--- src/rtl/seq_det_pkg.sv ---
// Shared constants for the parametrised sequence detector: default sizes,
// named symbols and the reset pattern 01 -> 10 -> 11.
package seq_det_pkg;

    localparam int SYM_W_DEF   = 2;
    localparam int MAX_LEN_DEF = 8;
    localparam int LEN_W       = $clog2(MAX_LEN_DEF + 1);

    localparam logic [SYM_W_DEF-1:0] S_01 = 2'b01;
    localparam logic [SYM_W_DEF-1:0] S_10 = 2'b10;
    localparam logic [SYM_W_DEF-1:0] S_11 = 2'b11;

    // Symbol 0 sits in the LSBs, so the first expected symbol is rightmost.
    localparam logic [MAX_LEN_DEF*SYM_W_DEF-1:0] PATTERN_01_10_11 =
        {{((MAX_LEN_DEF - 3) * SYM_W_DEF){1'b0}}, S_11, S_10, S_01};

endpackage

--- src/rtl/seq_history.sv ---
// Symbol history shift register (slot 0 newest) with a fill counter that
// saturates at MAX_LEN; next-state values are exposed for the comparator.
module seq_history #(
    parameter int SYM_W   = 2,
    parameter int MAX_LEN = 8,
    parameter int LEN_W   = $clog2(MAX_LEN + 1)
) (
    input  logic                     clk,
    input  logic                     reset,
    input  logic                     shift,
    input  logic                     clear,
    input  logic [SYM_W-1:0]         num,
    output logic [MAX_LEN*SYM_W-1:0] hist_n,
    output logic [LEN_W-1:0]         fill_n
);

    logic [MAX_LEN*SYM_W-1:0] hist_reg;
    logic [LEN_W-1:0]         fill_reg;

    genvar gi;
    generate
        for (gi = 0; gi < MAX_LEN; gi++) begin : g_shift
            if (gi == 0) begin : g_head
                assign hist_n[0 +: SYM_W] = num;
            end else begin : g_body
                assign hist_n[gi*SYM_W +: SYM_W] = hist_reg[(gi-1)*SYM_W +: SYM_W];
            end
        end
    endgenerate

    assign fill_n = (fill_reg == LEN_W'(MAX_LEN)) ? fill_reg : fill_reg + 1'b1;

    // clear wins over the fill increment but never blocks the history shift.
    always_ff @(posedge clk or posedge reset) begin
        if (reset) begin
            hist_reg <= '0;
            fill_reg <= '0;
        end else begin
            if (shift) begin
                hist_reg <= hist_n;
            end
            if (clear) begin
                fill_reg <= '0;
            end else if (shift) begin
                fill_reg <= fill_n;
            end
        end
    end

endmodule

--- src/rtl/seq_detector_param.sv ---
// Programmable sequence detector: pulses ans one cycle after the last len
// accepted symbols equal the loaded pattern, and counts matches (saturating).
module seq_detector_param
    import seq_det_pkg::*;
#(
    parameter int                                SYM_W       = SYM_W_DEF,
    parameter int                                MAX_LEN     = MAX_LEN_DEF,
    parameter int                                CNT_W       = 8,
    parameter int                                DEF_LEN     = 3,
    parameter logic [MAX_LEN*SYM_W-1:0]          DEF_PATTERN = PATTERN_01_10_11,
    parameter logic                              DEF_OVERLAP = 1'b1
) (
    input  logic                              clk,
    input  logic                              reset,
    input  logic                              in_valid,
    input  logic [SYM_W-1:0]                  num,
    input  logic                              cfg_load,
    input  logic [MAX_LEN*SYM_W-1:0]          cfg_pattern,
    input  logic [$clog2(MAX_LEN+1)-1:0]      cfg_len,
    input  logic                              cfg_overlap,
    output logic                              ans,
    output logic [CNT_W-1:0]                  match_cnt
);

    localparam int LEN_BITS = $clog2(MAX_LEN + 1);

    logic [MAX_LEN*SYM_W-1:0] pattern_reg;
    logic [LEN_BITS-1:0]      len_reg;
    logic                     overlap_reg;
    logic                     ans_reg;
    logic [CNT_W-1:0]         cnt_reg;

    logic [MAX_LEN*SYM_W-1:0] hist_n;
    logic [LEN_BITS-1:0]      fill_n;
    logic                     accept;
    logic                     seq_equal;
    logic                     match;
    logic [SYM_W-1:0]         sel_sym;

    assign accept = in_valid & ~cfg_load;

    seq_history #(
        .SYM_W   (SYM_W),
        .MAX_LEN (MAX_LEN),
        .LEN_W   (LEN_BITS)
    ) u_history (
        .clk    (clk),
        .reset  (reset),
        .shift  (accept),
        .clear  (cfg_load | (match & ~overlap_reg)),
        .num    (num),
        .hist_n (hist_n),
        .fill_n (fill_n)
    );

    // Pattern symbol i must sit at history slot len-1-i (oldest first).
    always_comb begin
        seq_equal = 1'b1;
        sel_sym   = '0;
        for (int i = 0; i < MAX_LEN; i++) begin
            sel_sym = '0;
            for (int j = 0; j < MAX_LEN; j++) begin
                if (j == int'(len_reg) - 1 - i) begin
                    sel_sym = hist_n[j*SYM_W +: SYM_W];
                end
            end
            if (i < int'(len_reg) && sel_sym != pattern_reg[i*SYM_W +: SYM_W]) begin
                seq_equal = 1'b0;
            end
        end
    end

    assign match = accept && (len_reg != '0) && (fill_n >= len_reg) && seq_equal;

    always_ff @(posedge clk or posedge reset) begin
        if (reset) begin
            pattern_reg <= DEF_PATTERN;
            len_reg     <= LEN_BITS'(DEF_LEN);
            overlap_reg <= DEF_OVERLAP;
            ans_reg     <= 1'b0;
            cnt_reg     <= '0;
        end else if (cfg_load) begin
            pattern_reg <= cfg_pattern;
            len_reg     <= (cfg_len > LEN_BITS'(MAX_LEN)) ? LEN_BITS'(MAX_LEN) : cfg_len;
            overlap_reg <= cfg_overlap;
            ans_reg     <= 1'b0;
            cnt_reg     <= '0;
        end else begin
            ans_reg <= match;
            if (match && cnt_reg != '1) begin
                cnt_reg <= cnt_reg + 1'b1;
            end
        end
    end

    assign ans       = ans_reg;
    assign match_cnt = cnt_reg;

endmodule

--- config.mk ---
export PLATFORM = asap7
export DESIGN_NAME = seq_detector_param
export DESIGN_NICKNAME = d
export VERILOG_FILES = /design/src/rtl/seq_det_pkg.sv /design/src/rtl/seq_history.sv /design/src/rtl/seq_detector_param.sv
export SDC_FILE = /design/constraint.sdc
export NUM_CORES = 1
export LEC_CHECK = 0
export BUFFER_PORTS_ARGS = -buffer_cell BUFx2_ASAP7_75t_R
export CAP_MARGIN = 15
export CORE_UTILIZATION = 40
export CORNER = BC
export DETAILED_ROUTE_END_ITERATION = 10
export PLACE_DENSITY = 0.71
export SYNTH_ARGS = -nofsm -noshare
export SYNTH_HDL_FRONTEND = slang
export SYNTH_SLANG_ARGS = --single-unit
export TNS_END_PERCENT = 1
--- constraint.sdc ---
# times in ps, capacitances in fF
create_clock -name clk -period 650 [get_ports clk]
set_input_delay 65 -clock clk [delete_from_list [all_inputs] [get_ports clk]]
set_output_delay 65 -clock clk [all_outputs]
set_load 2 [all_outputs]
==> out/metrics.cfg, run 1 <==
[outcome]
status=completed

[setup_path]
end_kind=flip-flop
crit_type=reg -> reg
cp-start-kind=flip-flop
cp_max_fo=49
required_ps=689
arrival_ps=486

[power]
ir_drop_uv=1510
p_per_area_nw_per_um2=4980
power.leakage_nw=37.7

[sta]
finalSetupViolCount=0
hold_violations=0
finalWorstSetupSlack_ps=204
fin_crit_sh=0.687
grt_setup_unrepaired=no
slew_headroom=0.430
fin_setup_tns_ps=0
maxSlewViolCount=0
tightest_slew_ps=182
skew_ps=3.46
fmax_mhz=2240
min_period_ps=446

[clocking]
htreeDepth=2
cts_tree=built
cts_sinks=48
cts-root-buf=BUFx4
postCtsResizedCells=0
cts_hold_buf=0
clk_pin_slew_ps=22
cts_buffer_depth=2
cts_setup_buffers=0
cts-buffers-inserted=5
clk_latency_ps=45

[finish]
area_delta_synth_final_pct=6.33
drive_gt1_frac=0.297
largest_register_ffs=16
diodes=0
layout_common_cells=48 x DFFASRHQNx1, 48 x TIEHIx1, 46 x NAND2x1, 46 x OA21x2, 41 x OR3x1
stdcell_area_um2=69.6
instances_no_fill=659
fin_util=0.430
fillers=832
nets=592

[routing]
num_vias=5338
wl_per_cell_um=2.37
viasPerCell=8.10
drc_errors=0
wl_mm=1.56
drt-initial-drc-count=193
first_pass_iters=4
antenna_left=0

[grt]
grt_max_degree=58
grt_pass1_wl_mm=2.41
grtUsageTotal=0.0870
grt_pass1_vias=4668
gr-total-overflow=0

[logic_synthesis]
synth.distinct_cells=47
synth.avg_cell_area_um2=0.127
yosysWarnings=1
synth_area_um2=65.5
ys_seq_area_frac=0.278
yosys_register_bits=48
syn_inst=514

[floorplanning]
die_w_um=14.8
dieArea_um2=219
die_h_um=14.8
start_util=0.405
ios=36
core_area_um2=162
row_count=47

[place]
portBuffers=35
finalWeightedCongestion=0.634
placed_cells=652
placed_cell_area_um2=68.9
dp_hpwl_mm=1.10
place_ws_ps=233

[min_path]
hp-class=in -> reg

[flow_run]
maxCapViolCount=0

path summary, 6_finish.rpt:
check	cells past startpoint	startpoint	endpoint	slack (ps)
max in group asynchronous	3	reset	len_reg[1]$_DFFE_PP1P_	541
hold / removal	2	cfg_pattern[4]	pattern_reg[4]$_DFFE_PP1P_	31
setup reg to reg	9	len_reg[0]$_DFFE_PP1P_	u_history.fill_reg[3]$_DFFE_PP0P_	204
hold reg to reg	1	match_cnt[6]$_DFFE_PP0P_	match_cnt[6]$_DFFE_PP0P_	47
min in group asynchronous	3	reset	match_cnt[5]$_DFFE_PP0P_	53
setup / recovery	9	len_reg[0]$_DFFE_PP1P_	u_history.fill_reg[3]$_DFFE_PP0P_	204
metal layers:
layer	GRT usage	routed length [µm]	vias to the layer above
M2	0.208	564	2931
M3	0.169	745	447
M5	0.0158	31	2
M6	0	0	0
M4	0.0306	221	44
M1	-	-	1914
M7	0	0	-
Yosys cell counts, drive strengths merged:
master,n,area share
OR4,17,0.027
NOR2,17,0.024
AO31,2,0.0071
INV,41,0.028
AOI221,5,0.016
TIEHI,1,0.00067
AND4,7,0.011
OR2,9,0.015
AND3,28,0.038
AND5,6,0.011
AO21,33,0.044
XOR2,5,0.012
AOI22,2,0.0045
OA211,10,0.018
XNOR2,11,0.027
OA31,4,0.013
DFFASRHQN,48,0.28
OA222,1,0.0027
AO211,1,0.0036
OAI21,10,0.018
AND2,16,0.022
AOI211,5,0.013
OAI22,1,0.0022
BUF,44,0.067
OA33,3,0.0067
OR3,42,0.056
OA21,46,0.072
OR5,3,0.0053
OA22,4,0.0089
AO22,6,0.012
NOR3,1,0.0024
AOI21,22,0.039
AO221,5,0.011
NAND2,47,0.064
AO32,11,0.020
report_power, final:
part	total, W	internal (W)	switching [W]
sequential	0.000122	0.000100	0.0000220
combinational	0.000165	0.0000794	0.0000860
clock	0.0000586	0.0000203	0.0000383
total	0.000346	0.000200	0.000146
cell type report:
type,count,area [µm²],area share
multi-input combinational,380,41.0,0.589
sequential,48,18.2,0.261
timing repair buffer,41,3.08,0.0442
tap,94,2.74,0.0394
tie,48,2.10,0.0302
inverter,41,1.85,0.0266
clock buffer,5,0.510,0.00733
clock inverter,2,0.146,0.00209
worst max-delay path, stage by stage, from the launching register on:
cell	delay, ps
DFFASRHQNx1	41
BUFx3	35
INVx1	93
OA211x2	60
OR4x1	25
XOR2x2	27
AO221x1	22
AND4x1	43
AND3x1	39
AOI211x1	20
kinds of logic after synthesis:
kind of cell,synth area share
XOR/XNOR,0.0392
flip-flops,0.278
buffers and inverters,0.0953
AND/OR/NAND/NOR,0.276
other,0.000668
AO/OA/AOI/OAI,0.311
metrics by stage:
stage               total power [W]  hold WS, ps
detailed placement         0.000287         45.2
finish                     0.000346         30.6
CTS                        0.000345         30.5
global route               0.000356         29.4
floorplan                  0.000274         43.7
global placement           0.000286         46.0
Note: power is estimated with default switching activity, not from simulation.
==> run 2, diff against run 1 <==
- clock period: 650 -> 420 ps (I/O delays scaled with it)
==> out/metrics.cfg, run 2 (synthesized netlist as in run 1, its figures left out) <==
[floorplanning]
die_w_um=14.8  ; unchanged
dieArea_um2=219  ; unchanged
start_util=0.405  ; unchanged
die_h_um=14.8  ; unchanged
core_area_um2=162  ; unchanged
row_count=47  ; unchanged
ios=36  ; unchanged

[clocking]
cts_setup_buffers=0  ; unchanged
cts_hold_buf=0  ; unchanged
clk_latency_ps=46  ; about the same
cts-root-buf=BUFx4
cts_tree=built
htreeDepth=2  ; unchanged
postCtsResizedCells=0  ; unchanged
clk_pin_slew_ps=23  ; about the same
cts_sinks=48  ; unchanged
cts_buffer_depth=2  ; unchanged
cts-buffers-inserted=5  ; unchanged

[sta]
fin_setup_tns_ps=0  ; unchanged
finalSetupViolCount=0  ; unchanged
fmax_mhz=2740  ; +22%
skew_ps=3.49  ; +0.0319 ps
finalWorstSetupSlack_ps=55.4  ; -148 ps
tightest_slew_ps=156  ; -26.1 ps
maxSlewViolCount=0  ; unchanged
grt_setup_unrepaired=no
hold_violations=0  ; unchanged
min_period_ps=365  ; -81.7 ps
fin_crit_sh=0.868  ; +0.181
slew_headroom=0.512  ; +0.0817

[grt]
grt_pass1_vias=4677  ; +0.19%
grt_pass1_wl_mm=2.43  ; +0.58%
grt_max_degree=58  ; unchanged
gr-total-overflow=0  ; unchanged
grtUsageTotal=0.0882  ; +0.00120

[setup_path]
required_ps=460  ; -229 ps
reg2reg_depth=9  ; unchanged
cp_max_fo=47  ; -4.1%
arrival_ps=404  ; -81 ps
end_kind=flip-flop
cp-start-kind=flip-flop
r2r_slack_ps=55  ; -148 ps
reg2reg_from=len_reg[3]$_DFFE_PP0P_
crit_type=reg -> reg
r2r-end=u_history.fill_reg[3]$_DFFE_PP0P_

[min_path]
hold_end=pattern_reg[6]$_DFFE_PP0P_
hp-class=in -> reg
worstHoldPathCells=2  ; unchanged
min_from=cfg_pattern[6]

[routing]
num_vias=5363  ; +0.47%
routed-wl-m4_um=195  ; -12%
viasPerCell=8.06  ; -0.44%
wl_mm=1.58  ; +1.2%
routed-wl-m3_um=764  ; +2.6%
antenna_left=0  ; unchanged
routedLengthm2_um=578  ; +2.5%
first_pass_iters=4  ; unchanged
wl_per_cell_um=2.38  ; +0.24%
drt-initial-drc-count=233  ; +21%
highest_layer=M5
drc_errors=0  ; unchanged

[place]
portBuffers=35  ; unchanged
dp_hpwl_mm=1.14  ; +4.0%
finalWeightedCongestion=0.647  ; +1.9%
place_ws_ps=75.1  ; -158 ps

[finish]
fin_util=0.435  ; +0.00487
layout_common_cells=48 x DFFASRHQNx1, 48 x TIEHIx1, 46 x NAND2x1, 46 x OA21x2, 41 x OR3x1
largest_register_ffs=16  ; unchanged
nets=597  ; +0.84%
area_delta_synth_final_pct=7.53
drive_gt1_frac=0.305  ; +0.00738
diodes=0  ; unchanged
fillers=813  ; -2.3%

[power]
power.leakage_nw=38.6  ; +2.3%
p_per_area_nw_per_um2=7860  ; +58%
ir_drop_uv=2040  ; +35%

[flow_run]
maxCapViolCount=0  ; unchanged

[outcome]
status=completed

-- run 2: cell count changes in the layout (fill, tap and decap cells not counted), sizes merged --
cell,change
BUF,+6
-- run 2: cell type report --
type / instances / area, µm² / share of cell area
repair buffers: 46 / 3.63 / 0.0516
clock buffers: 6 / 0.685 / 0.00973
multi-input cells: 380 / 41.0 / 0.582
clock inverters: 2 / 0.204 / 0.00290
tie cells: 48 / 2.10 / 0.0298
flip-flops and latches: 48 / 18.2 / 0.258
well taps: 94 / 2.74 / 0.0389
inverters: 41 / 1.85 / 0.0263
-- run 2: worst max path at each step --
stage                                      start                                end  slack [ps]  depth (start not counted)
final                     len_reg[3]$_DFFE_PP0P_  u_history.fill_reg[3]$_DFFE_PP0P_          55                          9
after global routing      len_reg[3]$_DFFE_PP0P_  u_history.fill_reg[3]$_DFFE_PP0P_          60                         10
after CTS                 len_reg[3]$_DFFE_PP0P_  u_history.fill_reg[3]$_DFFE_PP0P_          73                          9
after detailed placement  len_reg[3]$_DFFE_PP0P_  u_history.fill_reg[3]$_DFFE_PP0P_          75                          9
after global placement    len_reg[3]$_DFFE_PP0P_           match_cnt[4]$_DFFE_PP0P_          80                          9
after floorplan           len_reg[1]$_DFFE_PP1P_           match_cnt[5]$_DFFE_PP0P_         120                         10
-- run 2: worst max-delay path, cell delays in order (launching register included) --
cell,delay (ps)
DFFASRHQNx1,45
BUFx3,39
NOR2x1,35
AO32x1,31
OR4x1,30
XOR2x2,27
AO221x1,22
AND4x1,43
AND3x1,39
AOI211x1,20
-- run 2: power breakdown --
group	switching, W	internal, W
clock network	0.0000628	0.0000434
logic	0.000136	0.000123
registers	0.0000319	0.000155
-- run 2: layer usage --
| layer | GRT usage | vias to the layer above |
|---|---|---|
| M7 | 0 | - |
| M6 | 0 | 0 |
| M5 | 0.0219 | 0 |
| M4 | 0.0249 | 47 |
| M3 | 0.172 | 478 |
| M2 | 0.211 | 2913 |
| M1 | - | 1925 |
-- run 2: stage by stage --
stage / instances / area [µm²] / power [W] / hold WS (ps)
final: 665 / 70.4 / 0.000553 / 7.16
after global placement: 657 / 69.5 / 0.000445 / 46.0
after floorplan: 561 / 67.5 / 0.000425 / 43.7
after detailed placement: 657 / 69.5 / 0.000446 / 45.7
after CTS: 665 / 70.4 / 0.000551 / 6.13
after global routing: 665 / 70.4 / 0.000570 / 4.87
